===== config.mk =====
export PLATFORM = asap7
export DESIGN_NAME = pipeline_ctrl
export DESIGN_NICKNAME = d
export VERILOG_FILES = /design/src/rtl/pipeline_ctrl.sv
export SDC_FILE = /design/constraint.sdc
export NUM_CORES = 1
export LEC_CHECK = 0
export BUFFER_PORTS_ARGS = -buffer_cell BUFx2_ASAP7_75t_R
export CORE_MARGIN = 1
export CORE_UTILIZATION = 53
export CORNER = TC
export CTS_CLUSTER_DIAMETER = 15
export CTS_CLUSTER_SIZE = 30
export DETAILED_ROUTE_END_ITERATION = 12
export MAX_ROUTING_LAYER = M5
export PLACE_DENSITY = 0.85
export SLEW_MARGIN = 25
export SYNTH_ARGS = -nofsm -noshare
export SYNTH_HDL_FRONTEND = slang
export SYNTH_SLANG_ARGS = --single-unit

===== constraint.sdc =====
# times in ps, capacitances in fF
create_clock -name clk -period 408 [get_ports clk]
set_input_delay 81.6 -clock clk [delete_from_list [all_inputs] [get_ports clk]]
set_output_delay 81.6 -clock clk [all_outputs]
set_load 2 [all_outputs]

===== src/rtl/pipeline_ctrl.sv =====
// pipeline_ctrl: stall/flush sequencer for the 5-stage pipeline.
// Produces Load enables for PC, IF/ID, ID/EX, EX/MEM, MEM/WB and the flush
// strobes for IF/ID and ID/EX. Enables and flushes are Mealy outputs of the
// registered state and the current hazard inputs, so they act on the same edge.

module pipeline_ctrl #(
    parameter int unsigned RA_W        = 5,
    parameter int unsigned MEM_TIMEOUT = 15,
    parameter int unsigned CNT_W       = 4
) (
    input  logic            clk,
    input  logic            rst,
    input  logic [RA_W-1:0] id_rs,
    input  logic [RA_W-1:0] id_rt,
    input  logic            id_uses_rt,
    input  logic            ex_mem_read,
    input  logic [RA_W-1:0] ex_rt,
    input  logic            ex_branch_taken,
    input  logic            mem_req,
    input  logic            mem_ready,
    input  logic            halt_req,
    output logic            pc_ld,
    output logic            ld_if_id,
    output logic            ld_id_ex,
    output logic            ld_ex_mem,
    output logic            ld_mem_wb,
    output logic            flush_if_id,
    output logic            flush_id_ex,
    output logic            halt_ack,
    output logic            mem_timeout_err,
    output logic [1:0]      state
);

    typedef enum logic [1:0] {
        StRun    = 2'd0,
        StDrain  = 2'd1,
        StHalted = 2'd2,
        StErr    = 2'd3
    } state_e;

    // Last tolerated value of the wait counter before a stall becomes a timeout.
    localparam logic [CNT_W-1:0] WaitLast = CNT_W'(MEM_TIMEOUT - 1);

    // Number of advancing drain cycles minus one; the third advance empties EX/MEM/WB.
    localparam logic [1:0] DrainLast = 2'd2;

    state_e           state_q, state_d;
    logic [CNT_W-1:0] wait_cnt_q, wait_cnt_d;
    logic [1:0]       drain_cnt_q, drain_cnt_d;

    logic mstall;
    logic luh;
    logic timeout;
    logic rs_match;
    logic rt_match;

    // Hazard decode from the current pipeline contents.
    always_comb begin
        mstall   = mem_req & ~mem_ready;
        rs_match = (ex_rt == id_rs);
        rt_match = id_uses_rt & (ex_rt == id_rt);
        // r0 is hard-wired to zero, so a load targeting it never creates a dependency.
        luh      = ex_mem_read & (ex_rt != '0) & (rs_match | rt_match);
        timeout  = mstall & (wait_cnt_q == WaitLast);
    end

    // State and counter registers, synchronously reset to an empty RUN.
    always_ff @(posedge clk) begin
        if (rst) begin
            state_q     <= StRun;
            wait_cnt_q  <= '0;
            drain_cnt_q <= '0;
        end else begin
            state_q     <= state_d;
            wait_cnt_q  <= wait_cnt_d;
            drain_cnt_q <= drain_cnt_d;
        end
    end

    // Next-state and counter update.
    always_comb begin
        state_d     = state_q;
        wait_cnt_d  = '0;
        drain_cnt_d = drain_cnt_q;

        unique case (state_q)
            StRun: begin
                if (mstall) begin
                    wait_cnt_d = wait_cnt_q + 1'b1;
                    if (timeout) begin
                        state_d = StErr;
                    end
                end else if (!ex_branch_taken && !luh && halt_req) begin
                    // Halt is only accepted on a clean cycle so no bubble or redirect is lost.
                    state_d     = StDrain;
                    drain_cnt_d = '0;
                end
            end

            StDrain: begin
                if (mstall) begin
                    // Frozen: drain progress is held, only the wait counter moves.
                    wait_cnt_d = wait_cnt_q + 1'b1;
                    if (timeout) begin
                        state_d = StErr;
                    end else if (!halt_req) begin
                        state_d = StRun;
                    end
                end else begin
                    drain_cnt_d = drain_cnt_q + 1'b1;
                    if (!halt_req) begin
                        state_d = StRun;
                    end else if (drain_cnt_q == DrainLast) begin
                        state_d = StHalted;
                    end
                end
            end

            StHalted: begin
                if (!halt_req) begin
                    state_d = StRun;
                end
            end

            StErr: begin
                // Sticky until reset.
                state_d = StErr;
            end

            default: begin
                state_d = StRun;
            end
        endcase
    end

    // Mealy outputs: enables and flushes from the current state and hazards.
    always_comb begin
        pc_ld           = 1'b0;
        ld_if_id        = 1'b0;
        ld_id_ex        = 1'b0;
        ld_ex_mem       = 1'b0;
        ld_mem_wb       = 1'b0;
        flush_if_id     = 1'b0;
        flush_id_ex     = 1'b0;
        halt_ack        = 1'b0;
        mem_timeout_err = 1'b0;

        if (!rst) begin
            unique case (state_q)
                StRun: begin
                    if (mstall) begin
                        // Full freeze: every register holds while memory is busy.
                    end else if (ex_branch_taken) begin
                        pc_ld       = 1'b1;
                        ld_if_id    = 1'b1;
                        ld_id_ex    = 1'b1;
                        ld_ex_mem   = 1'b1;
                        ld_mem_wb   = 1'b1;
                        flush_if_id = 1'b1;
                        flush_id_ex = 1'b1;
                    end else if (luh) begin
                        // Hold PC and IF/ID, inject one bubble into ID/EX.
                        ld_id_ex    = 1'b1;
                        ld_ex_mem   = 1'b1;
                        ld_mem_wb   = 1'b1;
                        flush_id_ex = 1'b1;
                    end else begin
                        pc_ld     = 1'b1;
                        ld_if_id  = 1'b1;
                        ld_id_ex  = 1'b1;
                        ld_ex_mem = 1'b1;
                        ld_mem_wb = 1'b1;
                    end
                end

                StDrain: begin
                    if (!mstall) begin
                        // Back end keeps advancing while bubbles enter ID/EX.
                        ld_id_ex    = 1'b1;
                        ld_ex_mem   = 1'b1;
                        ld_mem_wb   = 1'b1;
                        flush_id_ex = 1'b1;
                        // A taken branch still redirects PC so the target is fetched on resume.
                        pc_ld       = ex_branch_taken;
                        flush_if_id = ex_branch_taken;
                    end
                end

                StHalted: begin
                    halt_ack = 1'b1;
                end

                StErr: begin
                    mem_timeout_err = 1'b1;
                end

                default: begin
                end
            endcase
        end
    end

    // Debug view of the state; forced to RUN while reset is asserted.
    always_comb begin
        state = rst ? 2'd0 : state_q;
    end

endmodule

===== asap7_excerpts/config.mk =====
# From asap7/config.mk (excerpt)
# The design's config.mk overrides what is set with ?=.
export DONT_USE_CELLS          = *x1p*_ASAP7* *xp*_ASAP7*
export DONT_USE_CELLS          += SDF* ICG*
export MIN_ROUTING_LAYER       ?= M2
export MIN_CLK_ROUTING_LAYER   ?= M4
export MAX_ROUTING_LAYER       ?= M7

===== asap7_excerpts/tech.lef =====
# From asap7/lef/asap7_tech_1x_201209.lef (excerpt)
LAYER M1
  TYPE ROUTING ;
  DIRECTION VERTICAL ;
  PITCH 0.036 ;
  WIDTH 0.018 ;
END M1
LAYER M2
  TYPE ROUTING ;
  DIRECTION HORIZONTAL ;
  WIDTH 0.018 ;
  PITCH 0.045 0.036 ;
END M2
LAYER M3
  TYPE ROUTING ;
  DIRECTION VERTICAL ;
  PITCH 0.036 ;
  WIDTH 0.018 ;
END M3
LAYER M4
  TYPE ROUTING ;
  DIRECTION HORIZONTAL ;
  PITCH 0.048 ;
  WIDTH 0.024 ;
END M4
LAYER M5
  TYPE ROUTING ;
  DIRECTION VERTICAL ;
  PITCH 0.048 ;
  WIDTH 0.024 ;
END M5
LAYER M6
  TYPE ROUTING ;
  DIRECTION HORIZONTAL ;
  PITCH 0.064 ;
  WIDTH 0.032 ;
END M6
LAYER M7
  TYPE ROUTING ;
  DIRECTION VERTICAL ;
  PITCH 0.064 ;
  WIDTH 0.032 ;
  TYPE ROUTING ;
  DIRECTION VERTICAL ;
END M7
# From asap7/lef/asap7sc7p5t_28_R_1x_220121a.lef (excerpt)
SITE asap7sc7p5t
  CLASS CORE ;
  SIZE 0.054 BY 0.270 ;
END asap7sc7p5t

===== asap7_excerpts/setRC.tcl =====
# From asap7/setRC.tcl (excerpt)
# kohm/um and fF/um, for estimates until the routed wires are extracted.
set_layer_rc -layer M2 -resistance 4.62311E-02 -capacitance 1.84542E-01
set_layer_rc -layer M3 -resistance 3.63251E-02 -capacitance 1.53955E-01
set_layer_rc -layer M4 -resistance 2.03083E-02 -capacitance 1.89434E-01
set_layer_rc -layer M5 -resistance 1.93005E-02 -capacitance 1.71593E-01
set_layer_rc -layer M6 -resistance 1.18619E-02 -capacitance 1.76146E-01
set_layer_rc -layer M7 -resistance 1.25311E-02 -capacitance 1.47030E-01
set_wire_rc -signal -resistance 3.23151E-02 -capacitance 1.73323E-01
set_wire_rc -clock -resistance 5.13971E-02 -capacitance 1.44549E-01

===== asap7_excerpts/cells.lib =====
/* An excerpt, not the whole library; the values are those that the flow read. It holds, for a
   selection of cell families, the type with the most instances after synthesis of the first run. It
   also covers part of the worst setup path after synthesis of the first run. Some of that path's
   arcs have their delay table, with only the index points near the path's slews and loads. Where
   several tables fit an arc's edges, the slowest sets its delay; tables that set no delay on this
   path are left out. The other tables are samples, cut to their first index points. All files have
   the units and conditions of the first. Other cells, attributes and tables are omitted. */
/* asap7/lib/NLDM/asap7sc7p5t_AO_RVT_TT_nldm_211120.lib.gz */
library (asap7sc7p5t_AO_RVT_TT_nldm_211120) {
  delay_model : table_lookup;
  capacitive_load_unit (1,ff);
  leakage_power_unit : "1pW";
  time_unit : "1ps";
  voltage_unit : "1V";
  nom_temperature : 25;
  nom_voltage : 0.7;
  operating_conditions (PVT_0P7V_25C) {
    process : 1;
    temperature : 25;
    voltage : 0.7;
  }
  lu_table_template (delay_template_7x7_x1) {
    variable_1 : input_net_transition;
    variable_2 : total_output_net_capacitance;
  }
  cell (AO21x2_ASAP7_75t_R) {
    area : 0.10206;
    pin (Y) {
      direction : output;
      function : "(A1 * A2) + (B)";
      max_capacitance : 92.16;
      timing () {
        related_pin : "B";
        timing_sense : positive_unate;
        timing_type : combinational;
        when : "(!A1 * A2)";
        cell_rise (delay_template_7x7_x1) {
          index_1 ("10, 20");
          index_2 ("1.44, 2.88");
          values ( \
            "17.4474, 20.7418", \
            "20.6927, 23.9607" \
          );
        }
      }
    }
    pin (A1) {
      direction : input;
      capacitance : 0.556339;
      rise_capacitance : 0.556339;
      fall_capacitance : 0.548766;
    }
    pin (A2) {
      direction : input;
      capacitance : 0.5718;
      rise_capacitance : 0.5718;
      fall_capacitance : 0.571398;
    }
    pin (B) {
      direction : input;
      capacitance : 0.572446;
      rise_capacitance : 0.565206;
      fall_capacitance : 0.572446;
    }
  }
}
/* asap7/lib/NLDM/asap7sc7p5t_INVBUF_RVT_TT_nldm_220122.lib.gz */
library (asap7sc7p5t_INVBUF_RVT_TT_nldm_211120) {
  lu_table_template (delay_template_7x7_x1) {
    variable_1 : input_net_transition;
    variable_2 : total_output_net_capacitance;
  }
  cell (BUFx6f_ASAP7_75t_R) {
    area : 0.1458;
    pin (Y) {
      direction : output;
      function : "A";
      max_capacitance : 184.32;
      timing () {
        related_pin : "A";
        timing_sense : positive_unate;
        timing_type : combinational;
        cell_fall (delay_template_7x7_x1) {
          index_1 ("5, 10, 20");
          index_2 ("2.88, 5.76, 11.52");
          values ( \
            "15.8558, 18.1043, 21.8641", \
            "17.6858, 19.9362, 23.7036", \
            "21.2604, 23.4789, 27.2467" \
          );
        }
      }
    }
    pin (A) {
      direction : input;
      capacitance : 1.20287;
      rise_capacitance : 1.20169;
      fall_capacitance : 1.20287;
    }
  }
  cell (INVx1_ASAP7_75t_R) {
    area : 0.04374;
    leakage_power () {
      value : 51.1588;
    }
    pin (Y) {
      direction : output;
      function : "!A";
      max_capacitance : 46.08;
    }
    pin (A) {
      direction : input;
      capacitance : 0.619928;
      rise_capacitance : 0.619928;
      fall_capacitance : 0.619647;
    }
  }
}
/* asap7/lib/NLDM/asap7sc7p5t_OA_RVT_TT_nldm_211120.lib.gz */
library (asap7sc7p5t_OA_RVT_TT_nldm_211120) {
  lu_table_template (delay_template_7x7_x1) {
    variable_1 : input_net_transition;
    variable_2 : total_output_net_capacitance;
  }
  cell (OA211x2_ASAP7_75t_R) {
    area : 0.11664;
    pin (Y) {
      direction : output;
      function : "(A1 * B * C) + (A2 * B * C)";
      max_capacitance : 92.16;
      timing () {
        related_pin : "A2";
        timing_sense : positive_unate;
        timing_type : combinational;
        cell_fall (delay_template_7x7_x1) {
          index_1 ("5, 10, 20");
          index_2 ("1.44, 2.88, 5.76");
          values ( \
            "31.5578, 35.5282, 41.8861", \
            "32.887, 36.8456, 43.1907", \
            "35.7935, 39.7477, 46.1009" \
          );
        }
      }
    }
    pin (A1) {
      direction : input;
      capacitance : 0.488092;
      rise_capacitance : 0.483123;
      fall_capacitance : 0.488092;
    }
    pin (A2) {
      direction : input;
      capacitance : 0.516908;
      rise_capacitance : 0.516651;
      fall_capacitance : 0.516908;
    }
    pin (B) {
      direction : input;
      capacitance : 0.393812;
      rise_capacitance : 0.393812;
      fall_capacitance : 0.387549;
    }
    pin (C) {
      direction : input;
      capacitance : 0.404454;
      rise_capacitance : 0.404454;
      fall_capacitance : 0.395856;
    }
  }
}
/* asap7/lib/NLDM/asap7sc7p5t_SEQ_RVT_TT_nldm_220123.lib */
library (asap7sc7p5t_SEQ_RVT_TT_nldm_220123) {
  power_lut_template (passive_power_template_7x1) {
    variable_1 : input_transition_time;
  }
  cell (DFFHQNx1_ASAP7_75t_R) {
    area : 0.2916;
    leakage_power () {
      value : 229.737;
    }
    pin (QN) {
      direction : output;
      function : "IQN";
      max_capacitance : 46.08;
    }
    pin (CLK) {
      direction : input;
      capacitance : 0.474736;
      rise_capacitance : 0.474467;
      fall_capacitance : 0.474736;
      internal_power () {
        when : "(!D * !QN)";
        fall_power (passive_power_template_7x1) {
          index_1 ("5, 10, 20");
          values ( \
            "0.573837, 0.570405, 0.564506" \
          );
        }
      }
    }
    pin (D) {
      direction : input;
      capacitance : 0.558822;
      rise_capacitance : 0.558822;
      fall_capacitance : 0.555706;
    }
    ff (IQN,IQNN) {
      clocked_on : "CLK";
      next_state : "!D";
    }
  }
}
/* asap7/lib/NLDM/asap7sc7p5t_SIMPLE_RVT_TT_nldm_211120.lib.gz */
library (asap7sc7p5t_SIMPLE_RVT_TT_nldm_211120) {
  lu_table_template (delay_template_7x7_x1) {
    variable_1 : input_net_transition;
    variable_2 : total_output_net_capacitance;
  }
  power_lut_template (power_template_7x7_x1) {
    variable_1 : input_transition_time;
    variable_2 : total_output_net_capacitance;
  }
  cell (AND2x2_ASAP7_75t_R) {
    area : 0.08748;
    leakage_power () {
      value : 149.786;
    }
    pin (Y) {
      direction : output;
      function : "(A * B)";
      max_capacitance : 92.16;
    }
    pin (A) {
      direction : input;
      capacitance : 0.483326;
      rise_capacitance : 0.483326;
      fall_capacitance : 0.470103;
    }
    pin (B) {
      direction : input;
      capacitance : 0.526322;
      rise_capacitance : 0.526025;
      fall_capacitance : 0.526322;
    }
  }
  cell (AND5x2_ASAP7_75t_R) {
    area : 0.2916;
    pin (Y) {
      direction : output;
      function : "(A * B * C * D * E)";
      max_capacitance : 368.64;
      timing () {
        related_pin : "C";
        timing_sense : positive_unate;
        timing_type : combinational;
        cell_rise (delay_template_7x7_x1) {
          index_1 ("10, 20");
          index_2 ("5.76, 11.52");
          values ( \
            "49.0335, 62.1607", \
            "51.1995, 64.3256" \
          );
        }
      }
    }
    pin (A) {
      direction : input;
      capacitance : 0.997415;
      rise_capacitance : 0.99156;
      fall_capacitance : 0.997415;
    }
    pin (B) {
      direction : input;
      capacitance : 0.948971;
      rise_capacitance : 0.948971;
      fall_capacitance : 0.914831;
    }
    pin (C) {
      direction : input;
      capacitance : 0.977818;
      rise_capacitance : 0.977818;
      fall_capacitance : 0.94302;
    }
    pin (D) {
      direction : input;
      capacitance : 0.947618;
      rise_capacitance : 0.947618;
      fall_capacitance : 0.90668;
    }
    pin (E) {
      direction : input;
      capacitance : 0.934934;
      rise_capacitance : 0.934934;
      fall_capacitance : 0.895598;
    }
  }
  cell (NAND2x1_ASAP7_75t_R) {
    area : 0.08748;
    leakage_power () {
      value : 91.2355;
    }
    pin (Y) {
      direction : output;
      function : "(!A) + (!B)";
      max_capacitance : 46.08;
      timing () {
        related_pin : "B";
        timing_sense : negative_unate;
        timing_type : combinational;
        cell_fall (delay_template_7x7_x1) {
          index_1 ("10, 20, 40");
          index_2 ("0.72, 1.44");
          values ( \
            "8.14373, 10.2745", \
            "10.2158, 13.1088", \
            "12.9037, 16.8992" \
          );
        }
      }
    }
    pin (A) {
      direction : input;
      capacitance : 0.990183;
      rise_capacitance : 0.990183;
      fall_capacitance : 0.953971;
    }
    pin (B) {
      direction : input;
      capacitance : 0.990331;
      rise_capacitance : 0.988843;
      fall_capacitance : 0.990331;
    }
  }
  cell (XNOR2x2_ASAP7_75t_R) {
    area : 0.16038;
    leakage_power () {
      value : 236.537;
    }
    pin (Y) {
      direction : output;
      function : "(A * B) + (!A * !B)";
      max_capacitance : 92.16;
      internal_power () {
        related_pin : "B";
        when : "!A";
        rise_power (power_template_7x7_x1) {
          index_1 ("5, 10, 20");
          index_2 ("1.44, 2.88, 5.76");
          values ( \
            "0.489691, 0.497529, 0.505231", \
            "0.485732, 0.493245, 0.500665", \
            "0.479902, 0.487415, 0.495257" \
          );
        }
      }
    }
    pin (A) {
      direction : input;
      capacitance : 0.972655;
      rise_capacitance : 0.968393;
      fall_capacitance : 0.972655;
    }
    pin (B) {
      direction : input;
      capacitance : 0.940348;
      rise_capacitance : 0.940348;
      fall_capacitance : 0.83577;
    }
  }
}

# After elaboration in Yosys (flattened, before gate mapping)
# Cells that the tools add are included.
# word_totals
register_bits	8
inputBits	23
# op_classes
n_bitwise	9
n_eq_ne	13
add_sub_neg	2
n_reduce_logical	11
n_mux	38
# op_table
operator	n
$mux W2	12
$mux W1	21
$eq A5 B5 Y1	2
$pmux W2 S4	1
$eq A2 B2 Y1 const B	3
$ne A2 B2 Y1 const B	3
$ne A3 B3 Y1 const B	2
$pmux W1 S2	3
$and A1 B1 Y1	5
$reduce_bool A5 Y1	1
$add A4 B1 Y4 const B	1
$eq A4 B4 Y1 const B	1
$ne A4 B4 Y1 const B	1
$pmux W2 S2	1
$reduce_and A4 Y1	1
$not A1 Y1	3
$reduce_and A3 Y1	1
$reduce_or A3 Y1	1
$add A2 B1 Y2 const B	1
$eq A2 B1 Y1 const B	1
$logic_and A1 B1 Y1	2
$logic_not A1 Y1	2
$logic_not A2 Y1	1
$reduce_bool A2 Y1	1
other kinds (2)	2

# Depth between registers and ports, before layout
# Gate-level depths: netlist of the first run.
# depth
depth_word	10
ltp_mapped	7

# Least setup slack after synthesis of the first run
# No wires, ideal clock.
# synth_path
kind	input to output
start	in ex_rt[3]
end	out pc_ld
path_stages	7
setup_slack_ps	69.8
required_time_ps	326.4
t_arrival_ps	256.6
cell_sequence	XNOR2x2 > AND5x2 > AO21x2 > NAND2x1 > OA211x2 > BUFx6f > AO21x2
# synth_between
elab_chain_len	9
elab_cells_between_ends	12
classes_between	2 x eq/ne; 5 x mux; 4 x bitwise; 1 x reduce/logical
# synth_rtl
item	line_no	rtl
start: declaration	17	input logic [RA_W-1:0] ex_rt,
$eq A5 B5 Y1	61	rt_match = id_uses_rt & (ex_rt == id_rt);
$and A1 B1 Y1	61	
$or A1 B1 Y1	63	luh = ex_mem_read & (ex_rt != '0) & (rs_match | rt_match);
$and A1 B1 Y1 (*)	63	
$mux W1 (*)	161	end else if (luh) begin
$mux W1 (*)	153	end else if (ex_branch_taken) begin
$mux W1 (*)	151	if (mstall) begin
$pmux W1 S2 (*)	149	unique case (state_q)
$mux W1 (*)	148	if (!rst) begin
end: declaration	22	output logic pc_ld,
# Every way passes the cells marked *; elsewhere a longest branch is shown, timed or not.

# Worst setup path after layout of the first run
# layout_path
start	reg state_q[1]
end	out pc_ld
# layout_between
elab_chain_len	3
elab_cells_between_ends	4
classes_between	1 x eq/ne; 2 x mux; 1 x reduce/logical
# layout_rtl
item	line_no	rtl
start: declaration	47	state_e state_q, state_d;
start signal: assignment	70	state_q <= StRun;
start signal: assignment	74	state_q <= state_d;
$eq A2 B1 Y1 / $logic_not A2 Y1 (equally long branches)	149	
$pmux W1 S2 (*)	149	
$mux W1 (*)	148	
# Marks and branches as above.

# Cells and area after synthesis of the first run, for the excerpt's cell types
# synth_cells_by_type
cell	n	area_um2
AND2x2	12	1.050
DFFHQNx1	8	2.333
XNOR2x2	8	1.283
INVx1	8	0.350
NAND2x1	6	0.525
OA211x2	4	0.467
AO21x2	2	0.204
AND5x2	1	0.292
BUFx6f	1	0.146
types not in the excerpt (20)	48	4.943
total	98	11.591

# Cell delays on the worst setup path before layout of the first run
# No wires, ideal clock.
# synth_launch
kind	input to output
port_arrival_ps	81.6
# synth_arcs
cell	pins	edges	input_slew_ps	fanout	output_load_fF	cell_delay_ps	t_out_ps
XNOR2x2	A -> Y	fall -> rise	0.0	1	0.98	26.5	108.1
AND5x2	C -> Y	rise -> rise	10.6	2	1.70	39.9	148.0
AO21x2	B -> Y	rise -> rise	17.9	3	2.11	21.5	169.6
NAND2x1	B -> Y	rise -> fall	15.0	1	0.52	8.5	178.0
OA211x2	A2 -> Y	fall -> fall	9.0	1	1.20	32.0	210.0
BUFx6f	A -> Y	fall -> fall	14.8	2	2.57	19.2	229.2
AO21x2	B -> Y	fall -> fall	7.7	1	2.00	27.4	256.6
# synth_path_end
t_arrival_ps	256.6
required_time_ps	326.4
setup_slack_ps	69.8

==> summary.txt, run 1 <==
Clock tree
  • Hold_buf cts: 0
  • Post-CTS sizing: 0
  • Max H-tree Level: 1
  • Clk Latency, worst-skew pair: 38 ps
  • Root Buffer: BUFx2
  • Clock-pin transition on the worst setup and hold timing paths: 17 ps
  • Postcts setup bufs: 0
  • CTS tree: done
  • Clk buf depth: 2
  • CTS buffer count: 3
  • Clk sinks: 8

Min path
  • Hold Path Cell Cnt: 2
  • Worst Hold Class: input pin to register
  • Hold path start: rst
  • Worst Hold End: state_q[1]

Global route
  • All-layer global routing usage: 8.852%
  • Number of global-route vias before repair: 986
  • Pin count of the biggest net entering global routing: 11
  • First-pass GRT wire length: around 390 um
  • Congestion Overflow GR: 0

Synthesis
  • Yosys top cell area share: 20.13%
  • Syn_nets: roughly 120
  • Mapped cell area: 11.59 um^2
  • Yosys cell types: 29
  • Cells after Synth: 98
  • Largest area contributor in the netlist: DFFHQNx1
  • Commonest cells post-synth: AND2x2, DFFHQNx1, INVx1, XNOR2x2
  • Share of flip-flops with an asynchronous set or reset: 0%
  • Post-synthesis sequential element count: 8
  • Mean area per synthesized cell: 0.1183 um^2
  • Ys Warns: 1
  • Register area share after synthesis: 20.13%
  • Most used DFF post-synth: DFFHQNx1
  • Top-count cell post-synth: AND2x2
  • Area contributors post-synth: DFFHQNx1, XNOR2x2, AND2x2

Worst setup path
  • Worst r2r dst: state_q[0]
  • Setup CP Type: register to output pin
  • Reg2reg start: state_q[0]
  • Worst EP required: around 330 ps
  • Worst setup EP type: output pin
  • Worst r2r path cells: 6
  • Worst Path Max Fanout: 8
  • Crit path from: state_q[1]
  • Arrival time worst endpoint: around 290 ps
  • Startpoint types: register
  • Setup slack, reg-to-reg: 138 ps

Timing
  • Final Skew: 3.051 ps
  • Setup TNS: 0 ps
  • Worst hold margin: about 67 ps
  • Unrepaired setup endpoints after global routing: false
  • Final Max Tran Viols: 0
  • Final-report setup violation count: 0
  • Worst slew pin tran: 77.48 ps
  • Slew margin rel.: 75.79%
  • Final Hold Vio Count: 0
  • Crit share post-route: between 80% and 90%
  • Fin worst setup slack: between 40 and 50 ps
  • Fin crit period: 367.2 ps
  • Max Fclk: 2.723 GHz

Final layout
  • Fill cell count: ~120
  • Sequential cell area: 2.333 um^2
  • Ant. Diodes: 0
  • Area taken by multi-input logic gates: 8.209 um^2
  • P&R area growth vs syn: 26.29%
  • Net count reported at finish: approximately 150
  • Non-Filler Instances: roughly 160
  • Share of layout cells above drive strength 1: 56.25%
  • Final core occ: between 60 and 70%

Power and ir drop
  • Sw Ratio: between 30% and 40%
  • Internal Power: 0.00006371 W
  • Power share of the sequential group: 33.1%
  • Max VDD drop: 3.208 mV
  • Leakage: between 10 and 15 nW
  • Clock share of power: 15.2%
  • Switch Pwr: 0.00003678 W
  • Comb pwr share: 51.7%
  • Pwr dens: 6866 nW/um^2

Detailed routing
  • Drt via density: 5.710
  • Antenna viol nets, final: 0
  • DRT M2 WL: roughly 74 um
  • Residual DRC: 0
  • Drt total wl: 225 um
  • Pre-Repair DR Iteration Count: 2
  • Vias: around 930
  • First DRT Iteration DRCs: 41
  • M4 wire len: 20 um
  • M3 wire length: 116 um
  • Wire per inst: 1.389 um

Floorplan
  • Die height: 6.676 um
  • I/O pins: 34
  • Chip Width: 6.676 um
  • Starting Density: roughly 54%
  • Total die area: 44.57 um^2
  • Number of cell rows: 17
  • Core box area: ~21 um^2

Place
  • Placed instance count: 159
  • HPWL after detailed placement: around 200 um
  • GP Congestion: 0.5551
  • Pre-CTS WS: between 40 and 50 ps
  • Port Buffers: 33

Run
  • MaxCap Viol Count: 0

Status
  • Outcome: finished, final reports clean
==> worst max-delay path, cell delays in order (launching register included) <==
cell and delay, ps:
DFFHQNx1 80, INVx3 24, AOI21x1 24, AND2x2 33, OA211x2 38, AO21x2 26
BUFx2 21
==> how the worst max path moves through the flow <==
stage                 end  slack (ps)  cells after the start
global route        pc_ld          32                      6
floorplan           pc_ld          70                      7
detailed placement  pc_ld          42                      8
global placement    pc_ld          44                      8
finish              pc_ld          41                      6
CTS                 pc_ld          40                      6
==> final cells by class <==
cell class              instances  area share [%]
clock buffers                   3           1.494
inverters                      10           3.287
multi-input cells              74           56.08
flip-flops and latches          8           15.94
well taps                      34           6.773
repair buffers                 33           16.43
==> cells in the final DEF (no fill, tap or decap) <==
cell and count:
AND4x1 2, AO21x2 2, INVx1 8, OA21x2 5, AO22x1 2, AND2x2 12
INVx3 1, XNOR2x2 8, OR3x1 3, AND5x2 1, AND3x1 6, AOI221x1 1
OR5x1 1, OAI21x1 1, DFFHQNx1 8, BUFx2 36, NAND2x1 6, INVx2 1
AOI21x1 2, XOR2x2 2, NOR2x1 6, AO32x1 1, OR4x1 2, AO21x1 5
OA211x2 4, XNOR2x1 2
==> cells by family after synthesis <==
group | after synthesis | share of synthesized area [%]
AOI/OAI and AO/OA | 23 | 22.01
xor gates and xnor gates | 12 | 16.86
buffers and inverters | 16 | 9.057
DFF | 8 | 20.13
and+or+nand+nor | 39 | 31.95
==> registers in the layout, summed over array words and instances (netlist names) <==
signal,cells
drain_cnt_q,2
state_q,2
wait_cnt_q,4
==> metal layers <==
metal	global-route usage [%]	up-vias	part of all wire, %
M1	-	390	-
M2	11.99	462	33
M6	-	0	0
M4	3.401	16	8.9
M7	-	-	0
M5	3.184	0	6.2
M3	14.57	57	52
==> through the flow <==
stage | cell area [um^2] | power, W
after floorplan | 11.59 | 0.00007773
after global placement | 14.42 | 0.00008528
after detailed placement | 14.42 | 0.00008590
after CTS | 14.64 | 0.0001008
after global routing | 14.64 | 0.0001040
final | 14.64 | 0.0001005
==> power by group through the flow <==
| stage | Combinational, W | Sequential [W] | Clock [W] |
|---|---|---|---|
| 5_1_grt | 0.0000541 | 0.0000335 | 0.0000164 |
| 3_5_place_dp | 0.0000519 | 0.0000340 | 0 |
| 2_1_floorplan | 0.0000477 | 0.0000300 | 0 |
| 3_3_place_gp | 0.0000512 | 0.0000341 | 0 |
| 4_1_cts | 0.0000520 | 0.0000333 | 0.0000155 |
| 6_report | 0.0000519 | 0.0000333 | 0.0000153 |
Note: power is estimated with default switching activity, not from simulation.
==> run 2: changes to the inputs <==
--- a/config.mk
+++ b/config.mk
@@ -5,15 +5,16 @@
 export SDC_FILE = /design/constraint.sdc
 export NUM_CORES = 1
 export LEC_CHECK = 0
+export ABC_AREA = 1
 export BUFFER_PORTS_ARGS = -buffer_cell BUFx2_ASAP7_75t_R
 export CORE_MARGIN = 1
-export CORE_UTILIZATION = 53
+export CORE_UTILIZATION = 55
 export CORNER = TC
 export CTS_CLUSTER_DIAMETER = 15
 export CTS_CLUSTER_SIZE = 30
 export DETAILED_ROUTE_END_ITERATION = 12
 export MAX_ROUTING_LAYER = M5
-export PLACE_DENSITY = 0.85
+export PLACE_DENSITY = 0.86
 export SLEW_MARGIN = 25
 export SYNTH_ARGS = -nofsm -noshare
 export SYNTH_HDL_FRONTEND = slang
==> run 2 against run 1 <==
- flip-flop and latch count unchanged
- sequential share of layout area fell by 1.7 points
- clock skew shrank 1.1 ps
- highest routed layer unchanged
- largest cell class unchanged
- fmax increased by 5.2%
- critical endpoint unchanged
- power is 17% lower
- synthesized area is 14% higher
- register-to-register slack improved by 30 ps
- global-route usage hardly changed
- routed wire length grew 8.0%
==> summary.txt, run 2 <==
Status
  • Outcome: finished, final reports clean

Power and ir drop
  • Pwr dens: slightly above 5000 nW/um^2
  • Leakage: 13.06 nW
  • Max VDD drop: ~2.0 mV
  • Final Power: 0.00008368 W

Synthesis
  • Area contributors post-synth: DFFHQNx1, XNOR2x2, NOR2x1
  • Post-synthesis sequential element count: 8
  • Largest area contributor in the netlist: DFFHQNx1
  • Top-count cell post-synth: INVx1
  • Most used DFF post-synth: DFFHQNx1
  • Ys Warns: 1
  • Share of flip-flops with an asynchronous set or reset: 0%
  • Yosys cell types: 23
  • Syn_nets: 142
  • Commonest cells post-synth: INVx1, NOR2x1, NAND2x1
  • Register area share after synthesis: about 18%
  • Mapped cell area: 13.18 um^2
  • Cells after Synth: 119
  • Yosys top cell area share: 17.70%
  • Mean area per synthesized cell: 0.1108 um^2

Detailed routing
  • Antenna viol nets, final: 0
  • Drt total wl: between 200 and 250 um
  • DRT M2 WL: 90 um
  • Pre-Repair DR Iteration Count: 3
  • M3 wire length: 118 um
  • Residual DRC: 0
  • M4 wire len: 15 um
  • Drt via density: 5.527
  • First DRT Iteration DRCs: 14
  • Vias: 1,017
  • Wire per inst: ~1.3 um

Clock tree
  • Hold_buf cts: 0
  • Clk Latency, worst-skew pair: ~37 ps
  • Clk sinks: 8
  • Root Buffer: BUFx2
  • CTS tree: done
  • Postcts setup bufs: 0
  • Clk buf depth: 2
  • CTS buffer count: 3
  • Max H-tree Level: 1
  • Post-CTS sizing: 0
  • Clock-pin transition on the worst setup and hold timing paths: 15 ps

Timing
  • Worst slew pin tran: 84.73 ps
  • Setup TNS: 0 ps
  • Worst hold margin: 64.69 ps
  • Unrepaired setup endpoints after global routing: false
  • Final Max Tran Viols: 0
  • Final-report setup violation count: 0
  • Fin crit period: 349.0 ps
  • Crit share post-route: 85.53%
  • Slew margin rel.: between 70% and 80%
  • Final Hold Vio Count: 0
  • Max Fclk: 2.866 GHz
  • Final Skew: 1.953 ps

Worst setup path
  • Worst Path Max Fanout: 4
  • Buffers & Inverters on Critical Path: 3
  • Worst EP required: 326 ps
  • Arrival time worst endpoint: around 270 ps
  • Worst r2r path cells: 6
  • CP cell instances: BUFx2, XOR2x2, NOR2x2, INVx2, NOR2x1, OAI21x1, OA211x2, AO21x2, BUFx2
  • Delay of the slowest cell on the worst path: 34 ps
  • Startpoint types: input pin
  • Worst-path cell with the longest stage delay: OA211x2
  • Crit path top cell by count: BUFx2
  • Setup CP Type: input pin to output pin
  • Worst setup EP type: output pin
  • Total stage count of the critical path: 9
  • CP top delay family: compound AO/OA/AOI/OAI gates

Floorplan
  • I/O pins: 34
  • Chip Width: 6.895 um
  • Starting Density: 59.08%
  • Die height: 6.895 um
  • Core box area: around 22 um^2
  • Number of cell rows: 17
  • Total die area: between 40 and 50 um^2

Global route
  • Pin count of the biggest net entering global routing: 10
  • Number of global-route vias before repair: 1,068
  • First-pass GRT wire length: 432 um
  • All-layer global routing usage: between 8 and 9%
  • Congestion Overflow GR: 0

Final layout
  • Post-route cell area: approximately 16 um^2
  • Final core occ: 73.33%
  • Ant. Diodes: 0
  • Largest register FFs: 4
  • Largest regs: wait_cnt_q x4, drain_cnt_q x2, state_q x2
  • Share of layout cells above drive strength 1: about 46%
  • Most common cell after layout, fill and taps aside: BUFx2
  • Net count reported at finish: 175
  • Top reg by flops: wait_cnt_q
  • Most frequent cells in the layout: BUFx2, INVx1, NOR2x1
  • P&R area growth vs syn: 24.12%

Place
  • Port Buffers: 33
  • GP Congestion: 0.5719
  • HPWL after detailed placement: 222.3 um
  • Post-DP Area: between 15 and 20 um^2

Min path
  • Worst Hold Class: input pin to register
  • Hold Path Cell Cnt: 2

Run
  • MaxCap Viol Count: 0
==> run 2: changes by cell type in the layout (fill, tap and decap cells not counted), sizes merged, moves of 4 or more <==
cell,previous run,this run
NOR2,6,14
AOI21,2,8
AO21,7,3
NAND3,0,4
XOR2,2,7
INV,10,21
NAND2,6,10
AND2,12,8
==> run 2: worst paths after layout <==
path | start | to | slack, ps
worst min register to register | drain_cnt_q[1] | drain_cnt_q[1] | 69
worst max register to register | state_q[1] | state_q[1] | 168
worst min-delay path | rst | state_q[0] | 65
worst max-delay path | ex_rt[2] | pc_ld | 59
==> run 2: area by class of cell <==
cell class                      instances  area [um^2]
Tap cell                               34       0.9914
Fill cell                             112        5.949
Inverter                               21       0.9331
Multi-Input combinational cell         85        9.477
Clock buffer                            3       0.2187
Timing Repair Buffer                   33        2.406
Sequential cell                         8        2.333
==> run 2: report_power, final <==
part | switching [W] | leakage, nW | internal, W
sequential | 0.00000285 | 1.77 | 0.0000256
clock | 0.00000751 | 0.205 | 0.00000751
combinational | 0.0000199 | 11.1 | 0.0000203
==> run 2: cells by family after synthesis <==
family	share of synthesized area (%)
AOI/OAI and AO/OA	17.70
xor gates and xnor gates	18.25
DFF	17.70
buffers and inverters	10.40
and+or+nand+nor	35.95
==> run 2: stage by stage <==
step | std cells | setup WS, ps
CTS | 184 | 59.33
global route | 184 | 53.23
global placement | 181 | 60.77
floorplan | 119 | 90.92
finish | 184 | 59.03
detailed placement | 181 | 59.35
==> run 2: metal layers <==
metal | global-route usage (%) | part of all wire (%)
M6 | - | 0
M3 | 13.20 | 49
M4 | 1.887 | 6.2
M2 | 13.89 | 37
M5 | 4.203 | 7.4
M7 | - | 0
==> run 2: worst reg2reg max path, delay by kind of cell (launching register included) <==
| kind | cells | stage delay, ps |
|---|---|---|
| flip-flops | 1 | 75 |
| AO/OA/AOI/OAI | 2 | 43 |
| buffers and inverters | 1 | 35 |
| AND/OR/NAND/NOR | 3 | 77 |
